$ cat src/rtl/inst_loader_pkg.sv
// inst_loader_pkg: shared types and constants for the instruction loader.
//   loader_state_t : loader FSM states
//   CHK_INIT       : starting value of the XOR checksum accumulator
//   MAX_LEN_BITS   : width of the big-endian word-count field in a frame
package inst_loader_pkg;

    typedef enum logic [2:0] {
        StIdle,
        StLenHi,
        StLenLo,
        StWHi,
        StWLo,
        StChk,
        StDone,
        StErr
    } loader_state_t;

    localparam logic [7:0]  CHK_INIT     = 8'h00;
    localparam int unsigned MAX_LEN_BITS = 16;

endpackage

$ cat src/rtl/inst_loader.sv
// inst_loader: writes a framed byte stream into the instruction memory.
//
// Frame: LEN_HI, LEN_LO (word count N, big-endian), then N x (HI, LO) byte
// pairs forming one W-bit instruction each, then an optional checksum byte.
// Words are written at sequential addresses starting from 0.
//
// Optional feature: define INST_LOADER_CHECKSUM_EN to require a trailing XOR
// checksum byte over every byte from LEN_HI through the last LO.
//
// Ports:
//   Clk        in   rising-edge clock
//   Reset_n    in   synchronous active-low reset
//   Start      in   one-cycle pulse; begins or restarts a load
//   ByteIn     in   stream byte
//   ByteValid  in   ByteIn is valid
//   ByteReady  out  a byte is accepted this cycle when ByteValid is high
//   WrEn       out  instruction memory write strobe (one cycle per word)
//   WrAddr     out  write address
//   WrData     out  instruction word
//   Busy       out  load in progress
//   Done       out  sticky: load completed
//   Error      out  sticky: frame rejected
//   WordCount  out  words written in the current load
module inst_loader
    import inst_loader_pkg::*;
#(
    parameter int unsigned A = 12,
    parameter int unsigned W = 10
) (
    input  logic         Clk,
    input  logic         Reset_n,
    input  logic         Start,
    input  logic [7:0]   ByteIn,
    input  logic         ByteValid,
    output logic         ByteReady,
    output logic         WrEn,
    output logic [A-1:0] WrAddr,
    output logic [W-1:0] WrData,
    output logic         Busy,
    output logic         Done,
    output logic         Error,
    output logic [A:0]   WordCount
);

    // One extra bit so that 2**A itself is representable when comparing lengths.
    localparam int unsigned         LenW     = MAX_LEN_BITS + 1;
    localparam logic [LenW-1:0]     MaxWords = LenW'(1) << A;
    // Bits of a HI byte that may legally be set.
    localparam logic [7:0]          HiMask   = 8'((16'(1) << (W - 8)) - 16'(1));
    localparam logic [A:0]          CntOne   = (A + 1)'(1);

`ifdef INST_LOADER_CHECKSUM_EN
    localparam loader_state_t EndState = StChk;
`else
    localparam loader_state_t EndState = StDone;
`endif

    loader_state_t state_q, state_d;

    logic                    byte_fire;
    logic [7:0]              len_hi_q;
    logic [MAX_LEN_BITS-1:0] len_q;
    logic [W-9:0]            hi_q;
    logic [A:0]              cnt_q;
    logic                    wr_en_q;
    logic [A-1:0]            wr_addr_q;
    logic [W-1:0]            wr_data_q;

    logic len_too_big;
    logic len_zero;
    logic hi_bad;
    logic last_word;

`ifdef INST_LOADER_CHECKSUM_EN
    logic [7:0] chk_q;
`endif

    assign byte_fire   = ByteValid && ByteReady;
    assign len_too_big = LenW'({len_hi_q, ByteIn}) > MaxWords;
    assign len_zero    = ({len_hi_q, ByteIn} == 16'h0000);
    assign hi_bad      = |(ByteIn & ~HiMask);
    // True while the LO byte of the final word is on ByteIn.
    assign last_word   = (LenW'(cnt_q) + LenW'(1)) == LenW'(len_q);

    // State register
    always_ff @(posedge Clk) begin
        if (!Reset_n) begin
            state_q <= StIdle;
        end else begin
            state_q <= state_d;
        end
    end

    // Next-state logic; Start overrides everything, including a byte in flight.
    always_comb begin
        state_d = state_q;
        if (Start) begin
            state_d = StLenHi;
        end else if (byte_fire) begin
            case (state_q)
                StLenHi: state_d = StLenLo;
                StLenLo: begin
                    if (len_too_big) begin
                        state_d = StErr;
                    end else if (len_zero) begin
                        state_d = EndState;
                    end else begin
                        state_d = StWHi;
                    end
                end
                StWHi:   state_d = hi_bad ? StErr : StWLo;
                StWLo:   state_d = last_word ? EndState : StWHi;
`ifdef INST_LOADER_CHECKSUM_EN
                StChk:   state_d = (ByteIn == chk_q) ? StDone : StErr;
`endif
                default: state_d = state_q;
            endcase
        end
    end

    // Output decode
    always_comb begin
        ByteReady = 1'b0;
        Busy      = 1'b0;
        Done      = 1'b0;
        Error     = 1'b0;
        case (state_q)
            StLenHi, StLenLo, StWHi, StWLo, StChk: begin
                ByteReady = 1'b1;
                Busy      = 1'b1;
            end
            StDone:  Done  = 1'b1;
            StErr:   Error = 1'b1;
            default: ;
        endcase
    end

    // Datapath: length capture, word assembly, write port and counters
    always_ff @(posedge Clk) begin
        if (!Reset_n) begin
            len_hi_q  <= 8'h00;
            len_q     <= '0;
            hi_q      <= '0;
            cnt_q     <= '0;
            wr_en_q   <= 1'b0;
            wr_addr_q <= '0;
            wr_data_q <= '0;
        end else begin
            wr_en_q <= 1'b0;
            if (Start) begin
                cnt_q <= '0;
            end else if (byte_fire) begin
                case (state_q)
                    StLenHi: len_hi_q <= ByteIn;
                    StLenLo: len_q    <= {len_hi_q, ByteIn};
                    StWHi:   hi_q     <= ByteIn[W-9:0];
                    StWLo: begin
                        wr_en_q   <= 1'b1;
                        wr_addr_q <= cnt_q[A-1:0];
                        wr_data_q <= {hi_q, ByteIn};
                        cnt_q     <= cnt_q + CntOne;
                    end
                    default: ;
                endcase
            end
        end
    end

`ifdef INST_LOADER_CHECKSUM_EN
    // XOR over every frame byte except the checksum byte itself.
    always_ff @(posedge Clk) begin
        if (!Reset_n) begin
            chk_q <= CHK_INIT;
        end else if (Start) begin
            chk_q <= CHK_INIT;
        end else if (byte_fire && (state_q != StChk)) begin
            chk_q <= chk_q ^ ByteIn;
        end
    end
`endif

    assign WrEn      = wr_en_q;
    assign WrAddr    = wr_addr_q;
    assign WrData    = wr_data_q;
    assign WordCount = cnt_q;

endmodule
$ cat config.mk
export PLATFORM = asap7
export DESIGN_NAME = inst_loader
export DESIGN_NICKNAME = d
export VERILOG_FILES = /design/src/rtl/inst_loader_pkg.sv /design/src/rtl/inst_loader.sv
export SDC_FILE = /design/constraint.sdc
export NUM_CORES = 1
export LEC_CHECK = 0
export BUFFER_PORTS_ARGS = -buffer_cell BUFx2_ASAP7_75t_R
export CAP_MARGIN = 30
export CELL_PAD_IN_SITES_DETAIL_PLACEMENT = 1
export CELL_PAD_IN_SITES_GLOBAL_PLACEMENT = 1
export CORE_MARGIN = 1
export CORE_UTILIZATION = 30
export CORNER = TC
export DETAILED_ROUTE_END_ITERATION = 16
export HOLD_SLACK_MARGIN = 8.0
export PLACE_DENSITY_LB_ADDON = 0.1
export SLEW_MARGIN = 20
export SYNTH_ARGS = -nofsm -noshare
export SYNTH_HDL_FRONTEND = slang
export SYNTH_SLANG_ARGS = --single-unit
$ cat constraint.sdc
# times in ps, capacitances in fF
create_clock -name Clk -period 300 [get_ports Clk]
set_input_delay 60 -clock Clk [delete_from_list [all_inputs] [get_ports Clk]]
set_output_delay 60 -clock Clk [all_outputs]
set_load 1 [all_outputs]
==> metrics.txt, run 1 <==
# TYPE chip_impl_metric gauge
chip_impl_info{name="run_status",value="finished with violations"} 1
chip_impl_info{name="violations",value="setup timing"} 1
chip_impl_metric{name="max-vdd-ir-drop",unit="mV"} 2.37
chip_impl_metric{name="synthToLayoutAreaGrowth",unit="%"} 21.3
chip_impl_metric{name="seq_area_frac_synth",unit="%"} 39.2
chip_impl_info{name="worst_setup_path_start_kind",value="flop"} 1
chip_impl_metric{name="number_of_warnings_reported_in_the_yosys_synthesis_log",unit=""} 1
chip_impl_metric{name="worst_slew_margin_rel",unit="%"} 75.4
chip_impl_metric{name="number_of_endpoints_with_negative_hold_slack_in_the_final_report",unit=""} 0
chip_impl_metric{name="ys_seq_elements",unit=""} 65
chip_impl_metric{name="cts-root-to-sink-buffers",unit=""} 2
chip_impl_metric{name="start_util",unit="%"} 30.8
chip_impl_metric{name="dp_hpwl",unit="µm"} 777
chip_impl_info{name="post-synth-top-count-cell",value="DFFHQNx1_ASAP7_75t_R"} 1
chip_impl_metric{name="ant_nets",unit=""} 0
chip_impl_metric{name="netlist_instances",unit=""} 375
chip_impl_metric{name="grt_pass1_wl",unit="µm"} 1660
chip_impl_metric{name="period_share",unit="%"} 103
chip_impl_metric{name="syn_nets",unit=""} 387
chip_impl_metric{name="actual_transition_at_the_worst_max_transition_pin",unit="ps"} 78.7
chip_impl_metric{name="maxClockFrequency",unit="GHz"} 3.24
chip_impl_metric{name="detailed_place.area",unit="µm²"} 56.4
chip_impl_metric{name="detailedRoute.firstPassIterationCount",unit=""} 4
chip_impl_info{name="tritoncts",value="done"} 1
chip_impl_metric{name="all_layer_global_routing_usage",unit="%"} 6.20
chip_impl_metric{name="design.core.area",unit="µm²"} 157
chip_impl_info{name="dominantRegCellSynth",value="DFFHQNx1_ASAP7_75t_R"} 1
chip_impl_metric{name="synth_top_area_share",unit="%"} 39.2
chip_impl_metric{name="number_of_rows_created_at_floorplan",unit=""} 46
chip_impl_info{name="crit_type",value="reg -> reg"} 1
chip_impl_metric{name="gp_routability_congestion",unit=""} 0.512
chip_impl_metric{name="async_reset_ff_share",unit="%"} 0
chip_impl_metric{name="worstPathArrival",unit="ps"} 368
chip_impl_info{name="hold_path_startpoint",value="ByteValid"} 1
chip_impl_metric{name="clock_sinks",unit=""} 65
chip_impl_metric{name="synth.cell_area",unit="µm²"} 48.4
chip_impl_metric{name="reg2reg_depth",unit=""} 7
chip_impl_metric{name="final.setup.tns",unit="ps"} -16.5
chip_impl_metric{name="fin_util",unit="%"} 37.4
chip_impl_metric{name="clkLatencyLatePin",unit="ps"} 63
chip_impl_metric{name="worst-endpoint-required",unit="ps"} 359
chip_impl_metric{name="finish.instance_area",unit="µm²"} 58.7
chip_impl_metric{name="report.power.total",unit="mW"} 0.514
chip_impl_info{name="r2r-end",value="state_q[0]"} 1
chip_impl_metric{name="cts_inserted_buffers",unit=""} 9
chip_impl_info{name="holdCritPathClass",value="in -> reg"} 1
chip_impl_info{name="grt_setup_unrepaired",value="true"} 1
chip_impl_metric{name="wl_per_cell",unit="µm"} 1.88
chip_impl_info{name="cts_root_buf",value="BUFx4_ASAP7_75t_R"} 1
chip_impl_metric{name="static_leak",unit="nW"} 62.7
chip_impl_metric{name="die_width",unit="µm"} 14.7
chip_impl_metric{name="total_of_hold_buffers_inserted_after_clock_tree_synthesis",unit=""} 0
chip_impl_metric{name="worst_clock_skew",unit="ps"} 4.07
chip_impl_metric{name="period_needed",unit="ps"} 309
chip_impl_metric{name="gr-total-overflow",unit=""} 0
chip_impl_metric{name="crit_fanout",unit=""} 3
chip_impl_info{name="synth_area_leaders",value="DFFHQNx1_ASAP7_75t_R (39%), OA211x2_ASAP7_75t_R (13%), NAND2x1_ASAP7_75t_R (9.8%)"} 1
chip_impl_info{name="timing.critical_path.from",value="WordCount[1]"} 1
chip_impl_metric{name="synth_area_per_cell",unit="µm²"} 0.129
chip_impl_metric{name="power_density",unit="nW/µm²"} 8750
chip_impl_metric{name="post-route-worst-setup-slack",unit="ps"} -8.54
chip_impl_metric{name="detailroute.via_count",unit=""} 3476
chip_impl_metric{name="drv_slew",unit=""} 0
chip_impl_metric{name="number_of_global_route_vias_before_repair",unit=""} 3424
chip_impl_info{name="synth_area_leader_cell",value="DFFHQNx1_ASAP7_75t_R"} 1
chip_impl_info{name="crit_path_end",value="state_q[0]"} 1
chip_impl_metric{name="wirelength",unit="µm"} 1040
chip_impl_metric{name="htreeDepth",unit=""} 3
chip_impl_metric{name="setup.reg_to_reg.worst_slack",unit="ps"} -9
chip_impl_metric{name="grt_start_max_net_pins",unit=""} 42
chip_impl_metric{name="die_y",unit="µm"} 14.7
chip_impl_metric{name="layout.nets",unit=""} 466
chip_impl_metric{name="detail_route.vias_per_cell",unit=""} 6.31
chip_impl_metric{name="hold-path-cell-count",unit=""} 2
chip_impl_metric{name="number_of_endpoints_failing_setup_at_the_final_stage",unit=""} 2
chip_impl_metric{name="synth_cell_types",unit=""} 31
chip_impl_metric{name="cap_viol_max_count",unit=""} 0
chip_impl_info{name="crit-reg2reg-launch",value="WordCount[1]"} 1
chip_impl_info{name="synth.top_cells.by_count",value="DFFHQNx1_ASAP7_75t_R (65), INVx1_ASAP7_75t_R (56), NAND2x1_ASAP7_75t_R (54), OA211x2_ASAP7_75t_R (53), BUFx2_ASAP7_75t_R (21)"} 1
chip_impl_metric{name="path_clk_slew",unit="ps"} 22
chip_impl_metric{name="top_level_ports",unit=""} 52
chip_impl_metric{name="drt_drc_violations_left",unit=""} 0
chip_impl_metric{name="diodes",unit=""} 0
chip_impl_metric{name="detailedRoute.firstIterationViolations",unit=""} 85
chip_impl_metric{name="numPortBuffers",unit=""} 51
chip_impl_metric{name="fraction_of_layout_instances_using_a_drive_strength_above_1",unit="%"} 44.7
chip_impl_info{name="critical_path.endpoint_type",value="flop"} 1
chip_impl_metric{name="fp.dieArea",unit="µm²"} 216
[power by group]
group	internal (mW)	leakage (nW)	switching (mW)
combinational	0.0139	45.7	0.0163
clock	0.124	2.75	0.0977
sequential	0.259	14.2	0.00256
[layer usage]
metal  routed length, µm  vias to the layer above  GRT usage, %
M1                     -                     1421             -
M7                     0                        -             0
M3                   476                       97          11.6
M6                     0                        0             0
M2                   462                     1920          14.0
M5                    37                        0          2.66
M4                    60                       38          2.23
[critical path, cell delays in order, from the launching register on]
cell	delay, ps
DFFHQNx1_ASAP7_75t_R	60
BUFx3_ASAP7_75t_R	25
OR3x1_ASAP7_75t_R	33
OR4x1_ASAP7_75t_R	43
XNOR2x2_ASAP7_75t_R	28
OR5x1_ASAP7_75t_R	49
OR4x1_ASAP7_75t_R	40
AO21x2_ASAP7_75t_R	27
[cell type report]
cell class | count | area, µm²
Clock inverter | 2 | 0.175
Sequential cell | 65 | 19.0
Timing Repair Buffer | 95 | 7.80
Multi-Input combinational cell | 227 | 24.7
Tap cell | 92 | 2.68
Inverter | 56 | 2.48
Clock buffer | 14 | 1.91
Fill cell | 993 | 98.2
[logic make-up (layout without fill, tap and decap cells)]
logic type	Yosys count	in the layout	share of synthesized area [%]
compound gates	83	83	20.6
buf+inv	83	167	9.79
xor+xnor	21	21	7.02
flops	65	65	39.2
simple gates	123	123	23.4
[registers in the layout, indices dropped and copies added, names as in the netlist]
| signal | cells |
|---|---|
| len_q | 16 |
| WordCount | 13 |
| WrAddr | 12 |
| WrData | 10 |
| len_hi_q | 8 |
| state_q | 3 |
| hi_q | 2 |
| WrEn | 1 |
[metrics by stage]
step                      std cells  hold slack (ps)  worst slack [ps]
after global routing            551             25.6             -15.7
after detailed placement        532             74.9             -12.3
after global placement          532             74.8             -5.95
after floorplan                 375             62.6             -23.8
after CTS                       550             26.0             -7.99
final                           551             28.1             -8.54
[repair_timing]
item                                    4_1_cts  5_1_grt
gates resized for setup                       0        1
endpoints found under the setup margin        2        5
setup buffers                                 2        1
pin swaps                                     2        1
[worst min path at each step]
stage	end	slack [ps]
floorplan	WordCount[10]	63
global placement	WordCount[11]	75
detailed placement	WordCount[11]	75
CTS	WrEn	26
global route	WrEn	26
finish	WrEn	28
[layout by cell type, fill, tap and decap left out, types with 4 or more instances in the layout]
| cell | netlist | routed |
|---|---|---|
| AND2x2_ASAP7_75t_R | 7 | 7 |
| AND3x1_ASAP7_75t_R | 11 | 10 |
| AND4x1_ASAP7_75t_R | 4 | 4 |
| AO21x1_ASAP7_75t_R | 5 | 5 |
| BUFx2_ASAP7_75t_R | 21 | 53 |
| BUFx3_ASAP7_75t_R | 2 | 40 |
| BUFx4_ASAP7_75t_R | 0 | 9 |
| BUFx6f_ASAP7_75t_R | 4 | 4 |
| DFFHQNx1_ASAP7_75t_R | 65 | 65 |
| INVx1_ASAP7_75t_R | 56 | 54 |
| NAND2x1_ASAP7_75t_R | 54 | 54 |
| NOR2x1_ASAP7_75t_R | 7 | 7 |
| OA211x2_ASAP7_75t_R | 53 | 53 |
| OA21x2_ASAP7_75t_R | 5 | 5 |
| OAI21x1_ASAP7_75t_R | 7 | 7 |
| OR2x2_ASAP7_75t_R | 4 | 4 |
| OR3x1_ASAP7_75t_R | 17 | 17 |
| OR4x1_ASAP7_75t_R | 12 | 12 |
| XNOR2x2_ASAP7_75t_R | 12 | 12 |
| XOR2x2_ASAP7_75t_R | 7 | 7 |
(Power assumes the default switching activity.)
==> run 2, diff against run 1 <==
--- a/config.mk
+++ b/config.mk
@@ -9,6 +9,7 @@
 export CAP_MARGIN = 30
 export CELL_PAD_IN_SITES_DETAIL_PLACEMENT = 1
 export CELL_PAD_IN_SITES_GLOBAL_PLACEMENT = 1
+export CORE_ASPECT_RATIO = 1.1
 export CORE_MARGIN = 1
 export CORE_UTILIZATION = 30
 export CORNER = TC
==> metrics.txt, run 2 (same netlist as run 1, synthesis figures left out) <==
# TYPE chip_impl_metric gauge
chip_impl_info{name="worst_setup_path_start_kind",value="flop"} 1
chip_impl_metric{name="actual_transition_at_the_worst_max_transition_pin",unit="ps"} 81.6
chip_impl_metric{name="number_of_endpoints_with_negative_hold_slack_in_the_final_report",unit=""} 0
chip_impl_metric{name="detailedRoute.firstIterationViolations",unit=""} 103
chip_impl_metric{name="fraction_of_layout_instances_using_a_drive_strength_above_1",unit="%"} 44.1
chip_impl_info{name="cts_root_buf",value="BUFx4_ASAP7_75t_R"} 1
chip_impl_metric{name="drt_drc_violations_left",unit=""} 0
chip_impl_metric{name="fp.dieArea",unit="µm²"} 216
chip_impl_metric{name="detail_route.vias_per_cell",unit=""} 6.16
chip_impl_metric{name="all_layer_global_routing_usage",unit="%"} 6.21
chip_impl_metric{name="numPortBuffers",unit=""} 51
chip_impl_metric{name="gr-total-overflow",unit=""} 0
chip_impl_metric{name="dp_hpwl",unit="µm"} 798
chip_impl_info{name="violations",value="setup timing"} 1
chip_impl_metric{name="detailed_place.area",unit="µm²"} 56.1
chip_impl_metric{name="cts_inserted_buffers",unit=""} 9
chip_impl_metric{name="wirelength_m2",unit="µm"} 458
chip_impl_metric{name="cap_viol_max_count",unit=""} 0
chip_impl_metric{name="grt_pass1_wl",unit="µm"} 1680
chip_impl_metric{name="layout.nets",unit=""} 462
chip_impl_metric{name="max-vdd-ir-drop",unit="mV"} 1.85
chip_impl_metric{name="number_of_rows_created_at_floorplan",unit=""} 49
chip_impl_info{name="most_common_cell_after_layout_fill_and_taps_aside",value="DFFHQNx1_ASAP7_75t_R"} 1
chip_impl_metric{name="design.core.area",unit="µm²"} 159
chip_impl_metric{name="post-route-worst-setup-slack",unit="ps"} -6.72
chip_impl_metric{name="clock_sinks",unit=""} 65
chip_impl_metric{name="reg2reg_depth",unit=""} 7
chip_impl_metric{name="number_of_global_route_vias_before_repair",unit=""} 3459
chip_impl_metric{name="ant_nets",unit=""} 0
chip_impl_metric{name="drv_slew",unit=""} 0
chip_impl_metric{name="worstPathArrival",unit="ps"} 366
chip_impl_info{name="layout.cells.most_common_list",value="DFFHQNx1_ASAP7_75t_R (65), INVx1_ASAP7_75t_R (54), NAND2x1_ASAP7_75t_R (54)"} 1
chip_impl_metric{name="hold-path-cell-count",unit=""} 2
chip_impl_metric{name="fillCellCount",unit=""} 983
chip_impl_metric{name="worst-endpoint-required",unit="ps"} 359
chip_impl_info{name="crit_type",value="reg -> reg"} 1
chip_impl_metric{name="gp_routability_congestion",unit=""} 0.513
chip_impl_info{name="critical_path.endpoint_type",value="flop"} 1
chip_impl_metric{name="synthToLayoutAreaGrowth",unit="%"} 20.5
chip_impl_metric{name="grt_start_max_net_pins",unit=""} 43
chip_impl_metric{name="detailedRoute.firstPassIterationCount",unit=""} 3
chip_impl_metric{name="largest_reg_flops",unit=""} 16
chip_impl_metric{name="crit_fanout",unit=""} 2
chip_impl_metric{name="clkLatencyLatePin",unit="ps"} 63
chip_impl_metric{name="die_y",unit="µm"} 15.3
chip_impl_metric{name="static_leak",unit="nW"} 61.3
chip_impl_metric{name="finish.instance_area",unit="µm²"} 58.3
chip_impl_metric{name="power_density",unit="nW/µm²"} 8680
chip_impl_info{name="holdCritPathClass",value="in -> reg"} 1
chip_impl_metric{name="cts-root-to-sink-buffers",unit=""} 2
chip_impl_metric{name="number_of_endpoints_failing_setup_at_the_final_stage",unit=""} 2
chip_impl_metric{name="die_width",unit="µm"} 14.1
chip_impl_metric{name="maxClockFrequency",unit="GHz"} 3.26
chip_impl_metric{name="detailroute.via_count",unit=""} 3398
chip_impl_metric{name="path_clk_slew",unit="ps"} 23
chip_impl_metric{name="start_util",unit="%"} 30.4
chip_impl_metric{name="diodes",unit=""} 0
chip_impl_metric{name="worst_slew_margin_rel",unit="%"} 74.5
chip_impl_metric{name="period_share",unit="%"} 102
chip_impl_info{name="tritoncts",value="done"} 1
chip_impl_metric{name="dr_wl_m3",unit="µm"} 503
chip_impl_info{name="max_flop_register",value="len_q"} 1
chip_impl_info{name="grt_setup_unrepaired",value="true"} 1
chip_impl_info{name="run_status",value="finished with violations"} 1
chip_impl_metric{name="wirelength",unit="µm"} 1050
chip_impl_metric{name="top_level_ports",unit=""} 52
chip_impl_metric{name="m4_wirelength",unit="µm"} 41
chip_impl_metric{name="period_needed",unit="ps"} 307
chip_impl_metric{name="worst_clock_skew",unit="ps"} 4.03
chip_impl_metric{name="report.power.total",unit="mW"} 0.506
chip_impl_metric{name="wl_per_cell",unit="µm"} 1.89
chip_impl_metric{name="htreeDepth",unit=""} 3
[run 2: stage by stage]
stage / cells / utilization (%) / TNS (ps) / worst slack (ps) / hold slack (ps)
2_1_floorplan: 375 / - / -52.4 / -23.8 / 62.6
3_3_place_gp: 535 / 35.2 / -4.37 / -3.84 / 75.4
3_5_place_dp: 535 / 35.2 / -12.2 / -7.77 / 75.8
4_1_cts: 551 / 36.5 / -12.8 / -6.56 / 24.1
5_1_grt: 552 / 36.6 / -25.6 / -13.7 / 22.3
6_report: 552 / 36.6 / -13.3 / -6.72 / 26.3
[run 2: worst paths after layout]
path	from	to	slack [ps]
hold reg to reg	WordCount[10]	WordCount[10]	75
hold / removal	ByteValid	WrEn	26
setup / recovery	WordCount[2]	state_q[0]	-7
setup reg to reg	WordCount[2]	state_q[0]	-7
[run 2: area by class of cell]
class                      count  area [µm²]  share of cell area, %
inverter                      56        2.48                   4.25
multi-input combinational    227        24.7                   42.4
sequential                    65        19.0                   32.5
tap                           98        2.86                   4.90
clock inverter                 4       0.394                  0.675
timing repair buffer          91        7.33                   12.6
clock buffer                  11        1.56                   2.68
[run 2: where the power goes]
group          total [mW]  switching, mW  internal, mW
clock               0.214          0.106         0.109
combinational      0.0303         0.0164        0.0139
sequential          0.261        0.00260         0.259
[run 2: repair_timing]
| item | 4_1_cts | 5_1_grt |
|---|---|---|
| endpoints found under the setup margin | 2 | 4 |
| resized for setup | 0 | 1 |
| pin swaps | 3 | 2 |
| setup buffers | 1 | 1 |
| hold buffers | 0 | 0 |
[run 2: per-layer routing]
metal / global-route usage (%) / share of wire [%]
M3: 12.4 / 48
M4: 1.83 / 3.9
M6: 0 / 0
M5: 2.60 / 4.0
M7: 0 / 0
M2: 13.5 / 44
[run 2: worst max-delay path, stage by stage (launching register included)]
cell	delay (ps)
DFFHQNx1_ASAP7_75t_R	56
BUFx3_ASAP7_75t_R	23
OR3x1_ASAP7_75t_R	33
OR4x1_ASAP7_75t_R	45
XNOR2x2_ASAP7_75t_R	29
OR5x1_ASAP7_75t_R	48
OR4x1_ASAP7_75t_R	40
AO21x2_ASAP7_75t_R	28
==> run 3, diff against run 2 <==
--- a/config.mk
+++ b/config.mk
@@ -11,7 +11,7 @@
 export CELL_PAD_IN_SITES_GLOBAL_PLACEMENT = 1
 export CORE_ASPECT_RATIO = 1.1
 export CORE_MARGIN = 1
-export CORE_UTILIZATION = 30
+export CORE_UTILIZATION = 41
 export CORNER = TC
 export DETAILED_ROUTE_END_ITERATION = 16
 export HOLD_SLACK_MARGIN = 8.0
==> metrics.txt, run 3 (same netlist as run 1, synthesis figures left out) <==
# TYPE chip_impl_metric gauge
chip_impl_metric{name="wirelength",unit="µm"} 1010
chip_impl_metric{name="largest_reg_flops",unit=""} 16
chip_impl_metric{name="reg2reg_depth",unit=""} 6
chip_impl_info{name="layout.cells.most_common_list",value="DFFHQNx1_ASAP7_75t_R (65), INVx1_ASAP7_75t_R (54), NAND2x1_ASAP7_75t_R (54)"} 1
chip_impl_info{name="max_flop_register",value="len_q"} 1
chip_impl_metric{name="period_share",unit="%"} 103
chip_impl_metric{name="grt_util_m3",unit="%"} 15.1
chip_impl_metric{name="grt_start_max_net_pins",unit=""} 42
chip_impl_metric{name="maxClockFrequency",unit="GHz"} 3.23
chip_impl_metric{name="numPortBuffers",unit=""} 51
chip_impl_metric{name="design.core.area",unit="µm²"} 114
chip_impl_metric{name="cpPeakStageDelay",unit="ps"} 60
chip_impl_metric{name="detailroute.via_count",unit=""} 3488
chip_impl_metric{name="power_density",unit="nW/µm²"} 8920
chip_impl_info{name="cells_traversed_along_the_worst_timing_path",value="OR4x2 -> OR4x1 -> XNOR2x1 -> OR5x1 -> OR4x1 -> AO21x2"} 1
chip_impl_metric{name="max-vdd-ir-drop",unit="mV"} 4.92
chip_impl_metric{name="cts_inserted_buffers",unit=""} 9
chip_impl_metric{name="wl_per_cell",unit="µm"} 1.88
chip_impl_info{name="worst_setup_path_start_kind",value="flop"} 1
chip_impl_metric{name="detailedRoute.firstIterationViolations",unit=""} 92
chip_impl_metric{name="top_level_ports",unit=""} 52
chip_impl_metric{name="fin_util",unit="%"} 51.2
chip_impl_metric{name="worstPathArrival",unit="ps"} 369
chip_impl_metric{name="synthToLayoutAreaGrowth",unit="%"} 20.8
chip_impl_metric{name="start_util",unit="%"} 42.4
chip_impl_metric{name="crit_fanout",unit=""} 6
chip_impl_info{name="violations",value="setup timing"} 1
chip_impl_metric{name="fp.dieArea",unit="µm²"} 166
chip_impl_metric{name="number_of_endpoints_failing_setup_at_the_final_stage",unit=""} 2
chip_impl_info{name="most_common_cell_after_layout_fill_and_taps_aside",value="DFFHQNx1_ASAP7_75t_R"} 1
chip_impl_metric{name="fraction_of_layout_instances_using_a_drive_strength_above_1",unit="%"} 44.6
chip_impl_metric{name="drv_slew",unit=""} 0
chip_impl_info{name="cts_root_buf",value="BUFx4_ASAP7_75t_R"} 1
chip_impl_metric{name="period_needed",unit="ps"} 310
chip_impl_metric{name="detailedRoute.firstPassIterationCount",unit=""} 3
chip_impl_info{name="run_status",value="finished with violations"} 1
chip_impl_metric{name="total_of_hold_buffers_inserted_after_clock_tree_synthesis",unit=""} 0
chip_impl_info{name="global_route.peak_usage_layer",value="M2"} 1
chip_impl_info{name="holdCritPathClass",value="in -> reg"} 1
chip_impl_metric{name="clock_sinks",unit=""} 65
chip_impl_metric{name="layout.nets",unit=""} 465
chip_impl_metric{name="number_of_global_route_vias_before_repair",unit=""} 3414
chip_impl_info{name="tritoncts",value="done"} 1
chip_impl_metric{name="number_of_endpoints_with_negative_hold_slack_in_the_final_report",unit=""} 0
chip_impl_metric{name="grt_pass1_wl",unit="µm"} 1660
chip_impl_metric{name="cts-root-to-sink-buffers",unit=""} 2
chip_impl_metric{name="clkLatencyLatePin",unit="ps"} 63
chip_impl_metric{name="report.power.total",unit="mW"} 0.522
chip_impl_metric{name="post-route-worst-setup-slack",unit="ps"} -9.81
chip_impl_info{name="crit_path_top_delay_cell",value="DFFHQNx1_ASAP7_75t_R"} 1
chip_impl_info{name="critical_path.most_common_cell",value="OR4x1_ASAP7_75t_R"} 1
chip_impl_metric{name="grt_util_m2",unit="%"} 17.7
chip_impl_metric{name="cap_viol_max_count",unit=""} 0
chip_impl_metric{name="die_y",unit="µm"} 13.4
chip_impl_metric{name="worst_clock_skew",unit="ps"} 3.64
chip_impl_metric{name="actual_transition_at_the_worst_max_transition_pin",unit="ps"} 87.6
chip_impl_info{name="grt_setup_unrepaired",value="true"} 1
chip_impl_metric{name="drt_drc_violations_left",unit=""} 0
chip_impl_metric{name="worst_slew_margin_rel",unit="%"} 72.6
chip_impl_metric{name="hold-path-cell-count",unit=""} 2
chip_impl_metric{name="m4_usage",unit="%"} 2.74
chip_impl_metric{name="diodes",unit=""} 0
chip_impl_metric{name="fin_worst_hold_slack",unit="ps"} 27.3
chip_impl_metric{name="fillCellCount",unit=""} 796
chip_impl_metric{name="static_leak",unit="nW"} 62.9
chip_impl_metric{name="htreeDepth",unit=""} 3
chip_impl_metric{name="detail_route.vias_per_cell",unit=""} 6.47
chip_impl_metric{name="gr-total-overflow",unit=""} 0
chip_impl_metric{name="number_of_rows_created_at_floorplan",unit=""} 41
chip_impl_metric{name="gp_routability_congestion",unit=""} 0.532
chip_impl_metric{name="all_layer_global_routing_usage",unit="%"} 7.80
chip_impl_metric{name="path_clk_slew",unit="ps"} 23
chip_impl_metric{name="worst-endpoint-required",unit="ps"} 359
chip_impl_info{name="critical_path.endpoint_type",value="flop"} 1
chip_impl_metric{name="dp_hpwl",unit="µm"} 745
chip_impl_info{name="crit_type",value="reg -> reg"} 1
chip_impl_metric{name="die_width",unit="µm"} 12.4
chip_impl_metric{name="ant_nets",unit=""} 0
==> run 3: final cells by class <==
class	instances	area (µm²)	area share [%]
clock buffer	11	1.79	3.07
clock inverter	4	0.365	0.623
inverter	56	2.48	4.24
multi-input combinational	227	24.7	42.3
sequential	65	19.0	32.4
tap	82	2.39	4.09
timing repair buffer	94	7.77	13.3
==> run 3: worst max-delay path: cells and delay by family, from the launching register on <==
family,cells,cell delay [ps]
AOI/OAI and AO/OA,1,29
xor gates and xnor gates,1,25
DFF,1,60
and+or+nand+nor,4,191
==> run 3: report_power, final <==
group	switching (mW)	leakage (nW)	internal [mW]
combinational	0.0164	45.8	0.0139
clock	0.103	2.94	0.127
sequential	0.00251	14.2	0.259
total	0.122	62.9	0.400
==> run 3: routing by layer <==
layer | wire (µm) | vias up | part of all wire, %
M5 | 32 | 0 | 3.2
M6 | 0 | 0 | 0
M4 | 58 | 39 | 5.7
M2 | 426 | 1916 | 42
M7 | 0 | - | 0
M1 | - | 1419 | -
M3 | 493 | 114 | 49
==> run 3: path summary, 6_finish.rpt <==
check / start / end / slack, ps
hold reg to reg: WordCount[10] / WordCount[10] / 74
hold / removal: ByteValid / WrEn / 27
setup reg to reg: WordCount[0] / state_q[0] / -10
setup / recovery: WordCount[0] / state_q[0] / -10
==> run 3: timing repair <==
item,CTS,global route
gates resized for setup,0,2
gates cloned,0,0
endpoints found under the setup margin,2,3
pin swaps,4,2
setup buffers,4,0
==> run 3: through the flow <==
stage / TNS (ps) / setup WS, ps / std cells / cell area (µm²)
floorplan: -52.4 / -23.8 / 375 / 48.5
global placement: -10.2 / -6.94 / 520 / 55.9
detailed placement: -20.2 / -11.7 / 520 / 55.9
CTS: -21.3 / -10.7 / 539 / 58.5
global route: -35.0 / -18.1 / 539 / 58.5
finish: -19.6 / -9.81 / 539 / 58.5
